File: config.mk
export PLATFORM = asap7
export DESIGN_NAME = fetch_queue
export DESIGN_NICKNAME = d
export VERILOG_FILES = /design/src/rtl/fetch_pkg.sv /design/src/rtl/fifo_sync.sv /design/src/rtl/fetch_queue.sv
export SDC_FILE = /design/constraint.sdc
export NUM_CORES = 1
export LEC_CHECK = 0
export ABC_AREA = 1
export ABC_CLOCK_PERIOD_IN_PS = 250
export BUFFER_PORTS_ARGS = -buffer_cell BUFx2_ASAP7_75t_R
export CAP_MARGIN = 5
export CORE_ASPECT_RATIO = 1.5
export CORE_UTILIZATION = 43
export CORNER = BC
export CTS_BUF_LIST = BUFx16f_ASAP7_75t_R
export DETAILED_ROUTE_END_ITERATION = 16
export GPL_ROUTABILITY_DRIVEN = 0
export HOLD_SLACK_MARGIN = 5.0
export PLACE_DENSITY = 0.59
export SYNTH_ARGS = -nofsm -noshare
export SYNTH_HDL_FRONTEND = slang
export SYNTH_SLANG_ARGS = --single-unit
File: constraint.sdc
# times in ps, capacitances in fF
create_clock -name clk -period 250 [get_ports clk]
set_input_delay 0 -clock clk [delete_from_list [all_inputs] [get_ports clk]]
set_output_delay 0 -clock clk [all_outputs]
set_load 3 [all_outputs]
File: src/rtl/fetch_pkg.sv
// Shared defaults and encodings for the instruction-fetch front end.
package fetch_pkg;

  localparam int unsigned DATA_W_DEFAULT   = 32;
  localparam int unsigned ADDR_W_DEFAULT   = 32;
  localparam int unsigned DEPTH_DEFAULT    = 4;
  localparam int unsigned PC_STEP_DEFAULT  = 1;
  localparam logic [31:0] RESET_PC_DEFAULT = 32'h0000_0000;

  // Instruction decode sees whenever the queue is empty.
  localparam logic [31:0] NOP_INSTR        = 32'h0000_0000;

endpackage

File: src/rtl/fifo_sync.sv
// Circular synchronous FIFO with synchronous clear and an occupancy count.
module fifo_sync #(
  parameter int unsigned WIDTH = 8,
  parameter int unsigned DEPTH = 4
) (
  input  logic                       clk,
  input  logic                       rst_n,
  input  logic                       clr_i,
  input  logic                       wr_en_i,
  input  logic [WIDTH-1:0]           wr_data_i,
  input  logic                       rd_en_i,
  output logic [WIDTH-1:0]           rd_data_o,
  output logic [$clog2(DEPTH+1)-1:0] count_o
);

  localparam int unsigned PTR_W = $clog2(DEPTH);
  localparam int unsigned CNT_W = $clog2(DEPTH+1);

  logic [WIDTH-1:0] mem_q [DEPTH];
  logic [PTR_W-1:0] wr_ptr_q, wr_ptr_d;
  logic [PTR_W-1:0] rd_ptr_q, rd_ptr_d;
  logic [CNT_W-1:0] count_q, count_d;
  logic             do_wr;
  logic             do_rd;

  // Pointer and count update; clear beats any push or pop in the same cycle.
  always_comb begin
    do_wr    = wr_en_i & (count_q != CNT_W'(DEPTH));
    do_rd    = rd_en_i & (count_q != '0);
    wr_ptr_d = wr_ptr_q;
    rd_ptr_d = rd_ptr_q;
    count_d  = count_q;
    if (clr_i) begin
      wr_ptr_d = '0;
      rd_ptr_d = '0;
      count_d  = '0;
    end else begin
      if (do_wr) wr_ptr_d = wr_ptr_q + PTR_W'(1);
      if (do_rd) rd_ptr_d = rd_ptr_q + PTR_W'(1);
      case ({do_wr, do_rd})
        2'b10:   count_d = count_q + CNT_W'(1);
        2'b01:   count_d = count_q - CNT_W'(1);
        default: count_d = count_q;
      endcase
    end
  end

  // Control state register.
  always_ff @(posedge clk or negedge rst_n) begin
    if (!rst_n) begin
      wr_ptr_q <= '0;
      rd_ptr_q <= '0;
      count_q  <= '0;
    end else begin
      wr_ptr_q <= wr_ptr_d;
      rd_ptr_q <= rd_ptr_d;
      count_q  <= count_d;
    end
  end

  // Storage array, intentionally not reset.
  always_ff @(posedge clk) begin
    if (do_wr && !clr_i) mem_q[wr_ptr_q] <= wr_data_i;
  end

  assign rd_data_o = mem_q[rd_ptr_q];
  assign count_o   = count_q;

endmodule

File: src/rtl/fetch_queue.sv
// Instruction-fetch front end: PC, credit-based prefetch into a small queue,
// and redirect handling that drops every wrong-path instruction.
module fetch_queue
  import fetch_pkg::*;
#(
  parameter int unsigned       DATA_W   = DATA_W_DEFAULT,
  parameter int unsigned       ADDR_W   = ADDR_W_DEFAULT,
  parameter int unsigned       DEPTH    = DEPTH_DEFAULT,
  parameter int unsigned       PC_STEP  = PC_STEP_DEFAULT,
  parameter logic [ADDR_W-1:0] RESET_PC = ADDR_W'(RESET_PC_DEFAULT)
) (
  input  logic                       clk,
  input  logic                       rst,
  output logic                       imem_req,
  output logic [ADDR_W-1:0]          imem_addr,
  input  logic [DATA_W-1:0]          imem_data,
  input  logic                       redirect_valid,
  input  logic [ADDR_W-1:0]          redirect_addr,
  input  logic                       deq_ready,
  output logic                       deq_valid,
  output logic [DATA_W-1:0]          deq_instr,
  output logic [ADDR_W-1:0]          deq_pc4,
  output logic [$clog2(DEPTH+1)-1:0] count
);

  localparam int unsigned CNT_W = $clog2(DEPTH+1);
  localparam int unsigned CRD_W = CNT_W + 1;
  localparam int unsigned ENT_W = DATA_W + ADDR_W;

  logic [ADDR_W-1:0] fetch_pc_q, fetch_pc_d;
  logic [ADDR_W-1:0] inflight_pc_q, inflight_pc_d;
  logic              inflight_q, inflight_d;
  logic              deq_fire;
  logic [CRD_W-1:0]  credit_use;
  logic              fifo_wr;
  logic              fifo_rd;
  logic [ENT_W-1:0]  fifo_wdata;
  logic [ENT_W-1:0]  fifo_rdata;
  logic [CNT_W-1:0]  fifo_count;

  // Credit check, PC advance, redirect priority and head masking.
  always_comb begin
    deq_valid     = (fifo_count != '0);
    deq_fire      = deq_valid & deq_ready;
    // Slots already spoken for: stored + in flight - leaving this cycle.
    credit_use    = CRD_W'(fifo_count) + CRD_W'(inflight_q) - CRD_W'(deq_fire);
    imem_req      = rst & ~redirect_valid & (credit_use < CRD_W'(DEPTH));
    imem_addr     = fetch_pc_q;

    fetch_pc_d    = fetch_pc_q;
    inflight_d    = 1'b0;
    inflight_pc_d = inflight_pc_q;
    if (redirect_valid) begin
      fetch_pc_d = redirect_addr;
    end else if (imem_req) begin
      inflight_d    = 1'b1;
      inflight_pc_d = fetch_pc_q;
      fetch_pc_d    = fetch_pc_q + ADDR_W'(PC_STEP);
    end

    // A redirect drops the response in flight and empties the queue.
    fifo_wr    = inflight_q & ~redirect_valid;
    fifo_rd    = deq_fire & ~redirect_valid;
    fifo_wdata = {imem_data, inflight_pc_q + ADDR_W'(PC_STEP)};

    deq_instr  = deq_valid ? fifo_rdata[ENT_W-1 -: DATA_W] : DATA_W'(NOP_INSTR);
    deq_pc4    = deq_valid ? fifo_rdata[ADDR_W-1:0] : '0;
    count      = fifo_count;
  end

  // Fetch PC and in-flight tracking registers.
  always_ff @(posedge clk or negedge rst) begin
    if (!rst) begin
      fetch_pc_q    <= RESET_PC;
      inflight_q    <= 1'b0;
      inflight_pc_q <= '0;
    end else begin
      fetch_pc_q    <= fetch_pc_d;
      inflight_q    <= inflight_d;
      inflight_pc_q <= inflight_pc_d;
    end
  end

  fifo_sync #(
    .WIDTH (ENT_W),
    .DEPTH (DEPTH)
  ) u_fifo (
    .clk       (clk),
    .rst_n     (rst),
    .clr_i     (redirect_valid),
    .wr_en_i   (fifo_wr),
    .wr_data_i (fifo_wdata),
    .rd_en_i   (fifo_rd),
    .rd_data_o (fifo_rdata),
    .count_o   (fifo_count)
  );

endmodule
File: asap7_excerpts/config.mk
# Excerpt of asap7/config.mk
# The design's config.mk overrides what is set with ?=.
export DONT_USE_CELLS          = *x1p*_ASAP7* *xp*_ASAP7*
export DONT_USE_CELLS          += SDF* ICG*
export IO_PLACER_H             ?= M4
export IO_PLACER_V             ?= M5
export MIN_ROUTING_LAYER       ?= M2
export MIN_CLK_ROUTING_LAYER   ?= M4
export MAX_ROUTING_LAYER       ?= M7
File: asap7_excerpts/tech.lef
# Excerpt of asap7/lef/asap7_tech_1x_201209.lef
LAYER M1
  TYPE ROUTING ;
  DIRECTION VERTICAL ;
  PITCH 0.036 ;
  WIDTH 0.018 ;
END M1
LAYER M2
  TYPE ROUTING ;
  DIRECTION HORIZONTAL ;
  WIDTH 0.018 ;
  PITCH 0.045 0.036 ;
END M2
LAYER M3
  TYPE ROUTING ;
  DIRECTION VERTICAL ;
  PITCH 0.036 ;
  WIDTH 0.018 ;
END M3
LAYER M4
  TYPE ROUTING ;
  DIRECTION HORIZONTAL ;
  PITCH 0.048 ;
  WIDTH 0.024 ;
END M4
LAYER M5
  TYPE ROUTING ;
  DIRECTION VERTICAL ;
  PITCH 0.048 ;
  WIDTH 0.024 ;
END M5
LAYER M6
  TYPE ROUTING ;
  DIRECTION HORIZONTAL ;
  PITCH 0.064 ;
  WIDTH 0.032 ;
END M6
LAYER M7
  TYPE ROUTING ;
  DIRECTION VERTICAL ;
  PITCH 0.064 ;
  WIDTH 0.032 ;
  TYPE ROUTING ;
  DIRECTION VERTICAL ;
END M7
# Excerpt of asap7/lef/asap7sc7p5t_28_R_1x_220121a.lef
SITE asap7sc7p5t
  CLASS CORE ;
  SIZE 0.054 BY 0.270 ;
END asap7sc7p5t
File: asap7_excerpts/setRC.tcl
# Excerpt of asap7/setRC.tcl
# Resistance in kohm and capacitance in fF, per um of wire. Final timing uses extracted values instead.
set_layer_rc -layer M2 -resistance 4.62311E-02 -capacitance 1.84542E-01
set_layer_rc -layer M3 -resistance 3.63251E-02 -capacitance 1.53955E-01
set_layer_rc -layer M4 -resistance 2.03083E-02 -capacitance 1.89434E-01
set_layer_rc -layer M5 -resistance 1.93005E-02 -capacitance 1.71593E-01
set_layer_rc -layer M6 -resistance 1.18619E-02 -capacitance 1.76146E-01
set_layer_rc -layer M7 -resistance 1.25311E-02 -capacitance 1.47030E-01
set_wire_rc -signal -resistance 3.23151E-02 -capacitance 1.73323E-01
set_wire_rc -clock -resistance 5.13971E-02 -capacitance 1.44549E-01
File: asap7_excerpts/cells.lib
/* Excerpt of the cell library that the flow read, with its values unchanged. Cells: for some kinds
   of gate, the type with the most instances after synthesis of the first run. It also covers part
   of the worst setup path after layout of the first run. Some of that path's arcs have their delay
   table, with only the index points near the path's slews and loads. Where several tables fit an
   arc's edges, the slowest sets its delay; tables that set no delay on this path are left out.
   Units and nominal conditions, the same in each file, are given once. Other cells, attributes and
   tables are omitted. */
/* asap7/lib/NLDM/asap7sc7p5t_AO_RVT_FF_nldm_211120.lib.gz */
library (asap7sc7p5t_AO_RVT_FF_nldm_211120) {
  delay_model : table_lookup;
  capacitive_load_unit (1,ff);
  leakage_power_unit : "1pW";
  time_unit : "1ps";
  voltage_unit : "1V";
  nom_temperature : 0;
  nom_voltage : 0.77;
  operating_conditions (PVT_0P77V_0C) {
    process : 1;
    temperature : 0;
    voltage : 0.77;
  }
  lu_table_template (delay_template_7x7_x1) {
    variable_1 : input_net_transition;
    variable_2 : total_output_net_capacitance;
  }
  cell (AO21x1_ASAP7_75t_R) {
    area : 0.08748;
    leakage_power () {
      value : 82.0151;
    }
    pin (Y) {
      direction : output;
      function : "(A1 * A2) + (B)";
      max_capacitance : 46.08;
      timing () {
        related_pin : "A2";
        timing_sense : positive_unate;
        timing_type : combinational;
        cell_fall (delay_template_7x7_x1) {
          index_1 ("40, 80");
          index_2 ("0.72, 1.44");
          values ( \
            "21.1703, 23.4258", \
            "26.5069, 28.8672" \
          );
        }
      }
      timing () {
        related_pin : "B";
        timing_sense : positive_unate;
        timing_type : combinational;
        when : "(!A1 * A2)";
        cell_fall (delay_template_7x7_x1) {
          index_1 ("5, 10");
          index_2 ("0.72, 1.44");
          values ( \
            "14.9859, 17.1689", \
            "16.1007, 18.2854" \
          );
        }
      }
    }
    pin (A1) {
      direction : input;
      capacitance : 0.620008;
    }
    pin (A2) {
      direction : input;
      capacitance : 0.634173;
    }
    pin (B) {
      direction : input;
      capacitance : 0.634463;
    }
  }
  cell (AOI21x1_ASAP7_75t_R) {
    area : 0.11664;
    pin (Y) {
      direction : output;
      function : "(!A1 * !B) + (!A2 * !B)";
      max_capacitance : 23.04;
      timing () {
        related_pin : "A1";
        timing_sense : negative_unate;
        timing_type : combinational;
        cell_rise (delay_template_7x7_x1) {
          index_1 ("10, 20");
          index_2 ("1.44, 2.88");
          values ( \
            "10.0689, 13.8955", \
            "11.8893, 16.1288" \
          );
        }
      }
    }
    pin (A1) {
      direction : input;
      capacitance : 1.23979;
    }
    pin (A2) {
      direction : input;
      capacitance : 1.08977;
    }
    pin (B) {
      direction : input;
      capacitance : 1.24162;
    }
  }
}
/* asap7/lib/NLDM/asap7sc7p5t_INVBUF_RVT_FF_nldm_220122.lib.gz */
library (asap7sc7p5t_INVBUF_RVT_FF_nldm_211120) {
  lu_table_template (delay_template_7x7_x1) {
    variable_1 : input_net_transition;
    variable_2 : total_output_net_capacitance;
  }
  cell (BUFx24_ASAP7_75t_R) {
    area : 0.4374;
    pin (Y) {
      direction : output;
      function : "A";
      max_capacitance : 1474.56;
      timing () {
        related_pin : "A";
        timing_sense : positive_unate;
        timing_type : combinational;
        cell_fall (delay_template_7x7_x1) {
          index_1 ("5, 10, 20, 40");
          index_2 ("23.04, 46.08, 92.16, 184.32");
          values ( \
            "20.5097, 24.5702, 31.8136, 45.3848", \
            "22.265, 26.3266, 33.5742, 47.1441", \
            "25.5717, 29.6399, 36.8843, 50.4493", \
            "31.5993, 35.6936, 42.9291, 56.5393" \
          );
        }
      }
    }
    pin (A) {
      direction : input;
      capacitance : 2.60735;
    }
  }
  cell (BUFx2_ASAP7_75t_R) {
    area : 0.0729;
    leakage_power () {
      value : 86.9786;
    }
    pin (Y) {
      direction : output;
      function : "A";
      max_capacitance : 92.16;
      timing () {
        related_pin : "A";
        timing_sense : positive_unate;
        timing_type : combinational;
        cell_rise (delay_template_7x7_x1) {
          index_1 ("10, 20, 40, 80");
          index_2 ("2.88, 5.76, 11.52");
          values ( \
            "16.6819, 20.7855, 28.5441", \
            "19.4002, 23.4934, 31.2509", \
            "23.184, 27.2907, 35.1222", \
            "28.1015, 32.3042, 40.0777" \
          );
        }
      }
    }
    pin (A) {
      direction : input;
      capacitance : 0.577042;
    }
  }
  cell (BUFx3_ASAP7_75t_R) {
    area : 0.08748;
    pin (Y) {
      direction : output;
      function : "A";
      max_capacitance : 92.16;
      timing () {
        related_pin : "A";
        timing_sense : positive_unate;
        timing_type : combinational;
        cell_fall (delay_template_7x7_x1) {
          index_1 ("20, 40");
          index_2 ("2.88, 5.76");
          values ( \
            "18.4813, 21.196", \
            "23.1935, 26.0286" \
          );
        }
      }
    }
    pin (A) {
      direction : input;
      capacitance : 0.693513;
    }
  }
}
/* asap7/lib/NLDM/asap7sc7p5t_SIMPLE_RVT_FF_nldm_211120.lib.gz */
library (asap7sc7p5t_SIMPLE_RVT_FF_nldm_250407) {
  cell (AND2x2_ASAP7_75t_R) {
    area : 0.08748;
    cell_leakage_power : 91.3895;
    leakage_power () {
      value : 91.3895;
    }
    pin (Y) {
      direction : output;
      function : "(A * B)";
      max_capacitance : 92.16;
    }
    pin (A) {
      direction : input;
      capacitance : 0.565527;
    }
    pin (B) {
      direction : input;
      capacitance : 0.577011;
    }
  }
  cell (NOR2x1_ASAP7_75t_R) {
    area : 0.08748;
    cell_leakage_power : 45.8729;
    leakage_power () {
      value : 45.8729;
    }
    pin (Y) {
      direction : output;
      function : "(!A * !B)";
      max_capacitance : 46.08;
    }
    pin (A) {
      direction : input;
      capacitance : 1.08944;
    }
    pin (B) {
      direction : input;
      capacitance : 1.10419;
    }
  }
}
/* asap7/lib/NLDM/asap7sc7p5t_SEQ_RVT_FF_nldm_220123.lib */
library (asap7sc7p5t_SEQ_RVT_FF_nldm_220123) {
  lu_table_template (delay_template_7x7) {
    variable_1 : input_net_transition;
    variable_2 : total_output_net_capacitance;
  }
  cell (DFFASRHQNx1_ASAP7_75t_R) {
    area : 0.37908;
    pin (QN) {
      direction : output;
      function : "IQN";
      max_capacitance : 46.08;
      timing () {
        related_pin : "CLK";
        timing_sense : non_unate;
        timing_type : rising_edge;
        cell_fall (delay_template_7x7) {
          index_1 ("10, 20");
          index_2 ("0.72, 1.44, 2.88");
          values ( \
            "38.0546, 41.9779, 48.2945", \
            "40.8568, 44.7739, 51.0991" \
          );
        }
      }
    }
    pin (CLK) {
      direction : input;
      capacitance : 0.503152;
    }
    pin (D) {
      direction : input;
      capacitance : 0.623429;
    }
    pin (RESETN) {
      direction : input;
      capacitance : 0.802909;
    }
    pin (SETN) {
      direction : input;
      capacitance : 1.16446;
    }
    ff (IQN,IQNN) {
      clear : "!SETN";
      clocked_on : "CLK";
      next_state : "!D";
      preset : "!RESETN";
    }
  }
  cell (DFFHQNx1_ASAP7_75t_R) {
    area : 0.2916;
    leakage_power () {
      value : 150.698;
    }
    pin (QN) {
      direction : output;
      function : "IQN";
      max_capacitance : 46.08;
    }
    pin (CLK) {
      direction : input;
      capacitance : 0.52201;
    }
    pin (D) {
      direction : input;
      capacitance : 0.62135;
    }
    ff (IQN,IQNN) {
      clocked_on : "CLK";
      next_state : "!D";
    }
  }
}
Word level (Yosys, flattened, before mapping)
Memory sizes are Yosys's and may differ from the RTL's.
Cells that the tools add are included.
Operators by class
  add/subtract/negate cells: 8
  magnitude comparators: 1
  equal/unequal tests: 3
  multiplexer cells: 14
  bitwise logic cells: 8
  reduce and logical (&&, ||, !) cells: 8
Operator list (count)
  $mux W32: 4
  $add A32 B1 Y32 const B: 2
  $mux W2: 4
  $and A1 B1 Y1: 7
  $pmux W3 S2: 1
  $reduce_bool A2 Y1: 3
  $reduce_bool A3 Y1: 2
  $add A2 B1 Y2 const B: 2
  $add A3 B1 Y4: 1
  $lt A4 B3 Y1 const B: 1
  $mux W1: 4
  $sub A4 B1 Y4: 1
  $add A3 B1 Y3 const B: 1
  $mux W3: 1
  $ne A3 B3 Y1 const B: 1
  $sub A3 B1 Y3 const B: 1
  $eq A2 B1 Y1 const B: 1
  $eq A2 B2 Y1 const B: 1
  $reduce_and A2 Y1: 1
  $logic_and A1 B1 Y1: 1
  $logic_not A1 Y1: 1
  $not A1 Y1: 1
Word-level totals
  register bits: 72
  bits in writable memories: 256
  input port bits: 68
  output and inout port bits: 101
  word-level logic and storage cells: 49
  memories: 1
Memory list
  u_fifo.mem_q: depth 4, bits a word 64, read ports 1, clocked after Yosys merged registers in 0, write ports 1, RTL line fifo_sync.sv:19  | logic [WIDTH-1:0] mem_q [DEPTH];

Depth between registers and ports, before layout
Gate-level depths: netlist of the first run.
  depth after elaboration: 7
  mapped depth: 10
  gate-level depth less buffers: 9

Cells and area by module
From an unflattened synthesis of the first run, not the netlist that was laid out.
Second synthesis, totals
  cells, all modules: 2008
  area total of the unflattened synthesis: 260.472 µm²
By module, submodules not included
  fifo_sync: times used 1, cells an instance 1337, area an instance 179.028 µm²
  fetch_queue: times used 1, cells an instance 671, area an instance 81.444 µm²

Least setup slack after synthesis of the first run
Ideal clock, no wire load.
  kind: register to register
  start point: reg u_fifo.count_q[1], in the netlist u_fifo.count_o[1]
  end point: mem u_fifo.mem_q[1][55] in the netlist's numbering
  data arrival time: 194.3 ps
  data required time: 235.0 ps
  path slack: 40.7 ps
  cell stages (with the launch flop): 9
  buffers on the path: 2
  clock period less this slack: 209.3 ps
  path through: DFFASRHQNx1 -> NAND2x2 -> INVx4 -> AO21x2 -> NOR2x2 -> AND3x1 -> BUFx6f -> BUFx3 -> AO21x2
Between the ends
  longest elaborated chain between the ends: 5
Ends and longest elaborated chain
  start, declared: RTL line fifo_sync.sv:22  | logic [CNT_W-1:0] count_q, count_d;
  start signal, assigned: RTL line fifo_sync.sv:57  | count_q <= count_d;
  $ne A3 B3 Y1: RTL line fifo_sync.sv:28  | do_wr = wr_en_i & (count_q != CNT_W'(DEPTH));
  $and A1 B1 Y1: RTL line fifo_sync.sv:28
  $logic_and A1 B1 Y1: RTL line fifo_sync.sv:63  | if (do_wr && !clr_i) mem_q[wr_ptr_q] <= wr_data_i;
  $mux W1: RTL line fifo_sync.sv:63
  $mux W1 (implied by the code): RTL line fifo_sync.sv:63
  end, declared: RTL line fifo_sync.sv:19
Every way passes these cells.

Worst setup path after layout of the first run
  start point: reg u_fifo.rd_ptr_q[0]
  end point: out deq_pc4[25]
Between the ends
  longest elaborated chain between the ends: 2
Ends and longest elaborated chain
  start, declared: RTL line fifo_sync.sv:21  | logic [PTR_W-1:0] rd_ptr_q, rd_ptr_d;
  start signal, assigned: RTL line fifo_sync.sv:56  | rd_ptr_q <= rd_ptr_d;
  $mem_v2 Z4 W64
  $mux W32: RTL line fetch_queue.sv:67  | deq_pc4 = deq_valid ? fifo_rdata[ADDR_W-1:0] : '0;
  end, declared: RTL line fetch_queue.sv:22  | output logic [ADDR_W-1:0] deq_pc4,
Every way passes these cells.

The excerpt's cells in the synthesized netlist of the first run
Cells by type
  AO21x1: count 399, area 34.905 µm²
  DFFHQNx1: count 256, area 74.650 µm²
  NOR2x1: count 232, area 20.295 µm²
  AOI21x1: count 191, area 22.278 µm²
  AND2x2: count 160, area 13.997 µm²
  BUFx2: count 87, area 6.342 µm²
  DFFASRHQNx1: count 72, area 27.294 µm²
  BUFx3: count 15, area 1.312 µm²
  other types (23): count 406, area 44.294 µm²
  all cells: count 1818, area 245.367 µm²

Worst setup path after layout of the first run, arc by arc
With extracted wires. A load is pins plus wire; the timer also models wire resistance, so a delay can differ from the table's value at that load.
Start of the path
  kind: register to output
  launch clock arrival: 55.3 ps
Arcs
  DFFASRHQNx1: arc CLK to QN, edges rise to fall, input wire delay 0.0 ps, input transition 13.7 ps, fanout 2, load 1.73 fF, cell delay 44.2 ps
  BUFx3: arc A to Y, edges fall to fall, input wire delay 0.1 ps, input transition 21.0 ps, fanout 2, load 5.76 fF, cell delay 21.3 ps
  BUFx24: arc A to Y, edges fall to fall, input wire delay 0.3 ps, input transition 13.5 ps, fanout 65, load 61.18 fF, cell delay 24.4 ps
  AO21x1: arc A2 to Y, edges fall to fall, input wire delay 21.1 ps, input transition 71.0 ps, fanout 1, load 0.80 fF, cell delay 25.6 ps
  AO21x1: arc B to Y, edges fall to fall, input wire delay 0.1 ps, input transition 9.0 ps, fanout 1, load 1.29 fF, cell delay 17.6 ps
  AOI21x1: arc A1 to Y, edges fall to rise, input wire delay 0.1 ps, input transition 10.4 ps, fanout 1, load 1.87 fF, cell delay 11.1 ps
  BUFx2: arc A to Y, edges rise to rise, input wire delay 0.5 ps, input transition 28.8 ps, fanout 1, load 3.17 fF, cell delay 21.3 ps
End of the path
  data arrival time: 243.3 ps
  data required time: 250.0 ps
  path slack: 6.7 ps

==> run_results.csv, run 1 <==
group,metric,value,unit
timing,timing.hold.ws,9.06,ps
routing,m4WireLength,410,um
worst_setup_path,cp.required,250,ps
placed_design,placed_area,261,sq um
floorplanning,die_x,21.5,um
min_path,worstHoldPathType,"input pin to register",
pwr,pwr-share-seq,43.3,%
synthesis,async_flop_share,22.0,%
routing,drt_iter0_drc,290,
synthesis,yosysTopAreaCellShare,30.4,%
min_path,min_path_cells,6,
pwr,pwr-share-comb,35.4,%
synthesis,synthAdderAreaFrac,0,%
timing,rsz0062_at_grt,"false",
worst_setup_path,criticalPathCategory,"register to primary output",
pwr,switching_share,32.9,%
worst_setup_path,crit_path_end_kind,"primary output",
floorplanning,dieArea,672,sq um
cells_and_area,drive_above_1_share,36.5,%
routing,drc_errors,0,
cts,insertion_delay,58,ps
routing,antenna_left,0,
timing,finalClockSkew,5.83,ps
synthesis,synth.distinct_cells,31,
cells_and_area,synthToLayoutAreaGrowth,19.6,%
placed_design,numPortBuffers,168,
cts,cts.sinks,328,
global_route,grt.total_usage,9.90,%
cts,cts_tree,"done",
pwr,power.switching,2.22,mW
synthesis,ys_warn_count,1,
synthesis,avgSynthCellArea,0.135,sq um
global_route,grt_pass1_vias,16833,
timing,timing.fmax,4.11,GHz
global_route,grt_pass1_wl,8.68,mm
synthesis,synth_comb_area_leader,"compound AO/OA/AOI/OAI gates",
synthesis,yosysTopAreaCell,"DFFHQNx1",
floorplanning,core_area,567,sq um
placed_design,hpwl,3.64,mm
timing,worst_pin_slew,160,ps
synthesis,syn_area,245,sq um
pwr,p_clk_share,21.2,%
routing,wl_m3,3.05,mm
synthesis,syn_inst,1818,
cells_and_area,stdcell_area,293,sq um
floorplanning,ioPinCount,169,
floorplanning,start_util,43.3,%
cts,cts_buffers,18,
timing,drv_slew,0,
outcome,status,"completed",
worst_setup_path,arrival,243,ps
cts,clock_path_buffers,3,
timing,min_period,243,ps
cells_and_area,layoutNonFillerInstCount,2579,
timing,hold_violations,0,
routing,routed_via_density,6.85,
timing,period_share,97.3,%
routing,wl_m2,2.07,mm
global_route,gr-total-overflow,0,
routing,routed_wl,5.62,mm
pwr,ir_drop,8220,uV
cts,cts.htree.levels,1,
timing,setup_viol,0,
cells_and_area,fillCellCount,2884,
routing,dr.pass1.iters,4,
routing,vias,17665,
synthesis,synth-compound-area-share,29.2,%
cells_and_area,diodes,0,
timing,tns,0,ps
synthesis,synth_xor_area_share,2.16,%
floorplanning,num_rows,108,
routing,wl_per_cell,2.18,um
synthesis,synthTopCellsByArea,"DFFHQNx1 (30%), AO21x1 (14%), DFFASRHQNx1 (11%), AOI21x1 (9.1%), NOR2x1 (8.3%)",
floorplanning,dieHeight,31.3,um
timing,slew_headroom,50.0,%
pwr,powerDensity,23000,nW/um^2
run,maxCapViolations,0,
worst_setup_path,startpoint_type,"register",
cells_and_area,fin_nets,2421,
synthesis,ys_seq_area_share,41.5,%
pwr,p_leak,173,nW
synthesis,ys_ff_latch,328,
cts,cts-root-buf,"BUFx16f",
worst_setup_path,path_max_fanout,65,
placed_design,dpl.cell_count,2205,
synthesis,synth-simple-area-share,20.1,%
worst_setup_path,reg2reg_depth,9,
synthesis,synth_common_cells,"AO21x1 (399), DFFHQNx1 (256), NOR2x1 (232)",
cts,path_clk_slew,15,ps
synthesis,synth_most_common_cell,"AO21x1",
pwr,internal_power,4.53,mW
synthesis,synth_flop_cell,"DFFHQNx1",
global_route,grt_max_degree,131,
-- area by class of cell --
class / count / area [sq um] / share of cell area [%]
well taps: 216 / 6.30 / 2.15
tie cells: 72 / 3.15 / 1.07
flip-flops and latches: 328 / 102 / 34.7
inverters: 82 / 3.75 / 1.28
multi-input cells: 1281 / 126 / 43.1
repair buffers: 570 / 45.0 / 15.3
clock inverters: 11 / 0.816 / 0.278
clock buffers: 19 / 6.09 / 2.08
-- worst max-delay path, cell delays in order, from the launching register on --
cell	delay (ps)
DFFASRHQNx1	44
BUFx3	21
BUFx24	24
AO21x1	26
AO21x1	18
AOI21x1	11
BUFx2	21
-- repair_timing --
action,CTS,global route
endpoints found under the setup margin,65,51
hold buffers,333,0
gates cloned,0,1
hold endpoints to repair,237,0
pin swaps,1,1
setup buffers,4,6
-- logic make-up (layout without fill, tap and decap cells) --
| kind of cell | after synthesis | count (layout) |
|---|---|---|
| xor gates and xnor gates | 33 | 33 |
| other | 1 | 72 |
| buffers and inverters | 208 | 682 |
| DFF | 328 | 328 |
| AOI/OAI and AO/OA | 714 | 714 |
| and+or+nand+nor | 534 | 534 |
-- layout by cell type (no fill, tap or decap) --
master       instances
BUFx16f             20
NOR2x2               7
BUFx3               43
AOI21x1            191
NAND2x2              4
AND3x2               3
DFFHQNx1           256
AO21x2              43
INVx3                3
BUFx10               2
OR4x1               11
AO22x1               1
NOR3x1               4
XNOR2x2              5
INVx2                7
XOR2x2              28
INVx13               1
NAND2x1             71
OR2x2                2
AND3x1              13
BUFx4                1
BUFx2              500
OA21x2               8
AND4x1               8
AO221x1              5
TIEHIx1             72
INVx1               79
BUFx6f              20
NAND3x1             21
BUFx24               2
AND2x2             160
NOR2x1             230
AOI22x1             18
DFFASRHQNx1         72
INVx4                3
OAI21x1             49
AO21x1             399
BUFx8                1
-- metrics by stage --
step / utilization [%] / power [mW] / setup slack [ps]
after floorplan: - / 4.78 / 40.7
after global placement: 46.0 / 5.18 / 23.0
after detailed placement: 46.0 / 5.20 / 19.0
after CTS: 51.6 / 6.76 / 0.928
after global routing: 51.8 / 6.95 / 0.290
final: 51.8 / 6.75 / 6.70
-- state kept, by name (all words and copies together) (netlist names) --
signal,flops
u_fifo.count_o,3
imem_addr,32
inflight_q,1
u_fifo.wr_ptr_q,2
u_fifo.mem_q,256
inflight_pc_q,32
u_fifo.rd_ptr_q,2
-- per-layer routing --
metal | global-route usage, % | vias to the layer above | share of wire [%]
M4 | 1.79 | 76 | 7.3
M3 | 23.0 | 717 | 54
M1 | - | 7073 | -
M6 | 0 | 0 | 0
M5 | 1.36 | 0 | 1.5
M2 | 21.3 | 9799 | 37
M7 | 0 | - | 0
-- power groups by stage --
stage | combinational [mW] | sequential (mW) | clock, mW
2_1_floorplan | 1.83 | 2.95 | 0
3_3_place_gp | 2.20 | 2.98 | 0
3_5_place_dp | 2.21 | 2.99 | 0
4_1_cts | 2.37 | 2.93 | 1.45
5_1_grt | 2.50 | 2.95 | 1.50
6_report | 2.39 | 2.92 | 1.43
-- final timing paths --
| path | from | endpoint | slack [ps] |
|---|---|---|---|
| max | u_fifo.rd_ptr_q[0] | deq_pc4[25] | 7 |
| min | imem_data[15] | u_fifo.mem_q[2][47] | 9 |
| max reg2reg | u_fifo.count_o[0] | u_fifo.mem_q[1][34] | 8 |
| min reg2reg | u_fifo.mem_q[0][6] | u_fifo.mem_q[0][6] | 43 |
| max in group asynchronous | rst | inflight_pc_q[0] | 178 |
| min in group asynchronous | rst | imem_addr[20] | 12 |
No activity file was read; power rests on OpenSTA's default activity.
==> run 2, diff against run 1 <==
- CORE_UTILIZATION: 43 -> 60
- PLACE_DENSITY: 0.59 -> 0.78
- SLEW_MARGIN: default -> 30
==> run_results.csv, run 2 (same netlist as run 1, synthesis figures left out) <==
group,metric,value,unit
routing,drc_errors,0,
timing,setup_ws,-7.60,ps
pwr,pwr-share-comb,35.9,%
global_route,grt_max_degree,73,
worst_setup_path,crit_start,"u_fifo.count_o[1]",
worst_setup_path,criticalPathCategory,"register to register",
run,maxCapViolations,0,
floorplanning,die_x,18.5,um
worst_setup_path,r2r-end,"u_fifo.mem_q[3][48]",
cells_and_area,largest_register,"u_fifo.mem_q",
routing,dr.pass1.iters,4,
cts,cts_tree,"done",
placed_design,numPortBuffers,168,
floorplanning,core_area,405,sq um
timing,setup_viol,5,
outcome,status,"finished with violations",
pwr,switching_share,32.9,%
timing,rsz0062_at_grt,"true",
worst_setup_path,reg2reg_from,"u_fifo.count_o[1]",
worst_setup_path,reg2reg_depth,10,
global_route,grt_pass1_wl,8.62,mm
cts,cts.htree.levels,1,
timing,period_share,103,%
cts,insertion_delay,59,ps
timing,worst_pin_slew,211,ps
global_route,gr-total-overflow,0,
pwr,internal_power,4.49,mW
worst_setup_path,path_max_fanout,40,
cells_and_area,final_cell_mix,"BUFx2 (492), AO21x1 (399), DFFHQNx1 (256)",
worst_setup_path,cp_top_family,"simple AND/OR/NAND/NOR gates",
pwr,p_leak,171,nW
routing,wl_per_cell,2.14,um
pwr,pwr-share-seq,43.8,%
routing,routed_wl,5.39,mm
cts,cts.sinks,328,
pwr,p_clk_share,20.3,%
timing,drv_slew,0,
timing,tns,-22.1,ps
pwr,powerDensity,23000,nW/um^2
routing,wl_m3,2.96,mm
timing,min_period,258,ps
floorplanning,ioPinCount,169,
worst_setup_path,max_stage_delay,54,ps
routing,drt_iter0_drc,369,
cells_and_area,largest_reg_flops,256,
timing,hold_violations,0,
routing,antenna_left,0,
routing,wl_m2,1.76,mm
global_route,grt.total_usage,13.1,%
cts,path_clk_slew,15,ps
routing,m4WireLength,542,um
worst_setup_path,crit_path_end_kind,"register",
worst_setup_path,path_buf_inv,4,
cells_and_area,synthToLayoutAreaGrowth,18.2,%
cells_and_area,final_core_util,71.7,%
worst_setup_path,cp.required,301,ps
placed_design,hpwl,3.40,mm
floorplanning,num_rows,91,
cells_and_area,fillCellCount,1919,
cts,cts_buffers,17,
floorplanning,start_util,60.6,%
pwr,power.switching,2.20,mW
worst_setup_path,r2r_slack,-8,ps
worst_setup_path,path_cells,"NAND2x2 > BUFx6f > INVx4 > AO21x2 > NOR2x2 > AND3x2 > BUFx10 > NOR2x1 > AO21x1 > BUFx2",
cts,clock_path_buffers,3,
worst_setup_path,startpoint_type,"register",
cts,cts-root-buf,"BUFx16f",
pwr,ir_drop,20000,uV
worst_setup_path,arrival,308,ps
floorplanning,dieArea,495,sq um
cells_and_area,drive_above_1_share,36.0,%
cells_and_area,fin_nets,2400,
floorplanning,dieHeight,26.8,um
cells_and_area,diodes,0,
timing,timing.fmax,3.88,GHz
routing,vias,17917,
min_path,worstHoldPathType,"input pin to register",
timing,slew_headroom,34.0,%
outcome,violations,"setup timing",
timing,finalClockSkew,8.13,ps
cells_and_area,final_common_cell,"BUFx2",
worst_setup_path,path_depth,10,
routing,routed_via_density,7.10,
global_route,grt_pass1_vias,17297,
worst_setup_path,endpoint,"u_fifo.mem_q[3][48]",
worst_setup_path,cpMaxStageDelayCell,"DFFASRHQNx1",
[run 2: cell type report]
type	count	area, sq um	share of cell area (%)
tie	72	3.15	1.09
tap	182	5.31	1.83
clock inverter	11	0.642	0.221
timing repair buffer	550	43.1	14.9
sequential	328	102	35.1
multi-input combinational	1281	126	43.6
inverter	82	3.73	1.29
clock buffer	18	5.77	1.99
[run 2: power by group through the flow]
stage	clock network [mW]	registers [mW]	logic [mW]
6_report	1.36	2.93	2.40
4_1_cts	1.36	2.93	2.38
3_3_place_gp	0	2.98	2.17
2_1_floorplan	0	2.95	1.83
5_1_grt	1.41	2.95	2.51
3_5_place_dp	0	2.99	2.19
[run 2: worst register-to-register path, stage by stage, from the launching register on]
cell         delay [ps]
DFFASRHQNx1          54
NAND2x2              20
BUFx6f               17
INVx4                 7
AO21x2               25
NOR2x2               12
AND3x2               28
BUFx10               25
NOR2x1               33
AO21x1               17
BUFx2                13
[run 2: routing by layer]
layer / part of all wire [%] / vias to the layer above / track usage (%)
M2: 33 / 9724 / 27.6
M3: 55 / 1065 / 30.6
M4: 10 / 97 / 2.38
M1: - / 7031 / -
M7: 0 / - / 0
M5: 2.3 / 0 / 2.49
M6: 0 / 0 / 0
[run 2: worst min path at each step]
| stage | start | end | slack (ps) | cells past startpoint |
|---|---|---|---|---|
| 6_report | imem_data[12] | u_fifo.mem_q[0][44] | 8 | 6 |
| 4_1_cts | imem_data[12] | u_fifo.mem_q[3][44] | 5 | 6 |
| 3_3_place_gp | redirect_addr[18] | imem_addr[18] | 13 | 3 |
| 2_1_floorplan | rst | imem_addr[0] | -17 | 0 |
| 3_5_place_dp | redirect_addr[18] | imem_addr[18] | 14 | 3 |
| 5_1_grt | imem_data[12] | u_fifo.mem_q[3][44] | 6 | 6 |
[run 2: stage by stage]
stage               setup slack [ps]  hold slack, ps  power, mW  instances  cell area (sq um)
CTS                             5.50            5.05       6.67       2520                289
finish                         -7.60            8.24       6.69       2524                290
global route                   -9.18            5.72       6.86       2524                290
global placement                19.4            13.0       5.15       2162                258
floorplan                       40.7           -16.9       4.78       1889                248
detailed placement              15.1            13.8       5.18       2162                258
[run 2: repair_timing]
action	in CTS	in global routing
resized for setup	3	9
setup buffers	3	3
cloned	1	0
hold endpoints to repair	240	1
endpoints found under the setup margin	32	26
pin swaps	0	1
hold buffers	325	1
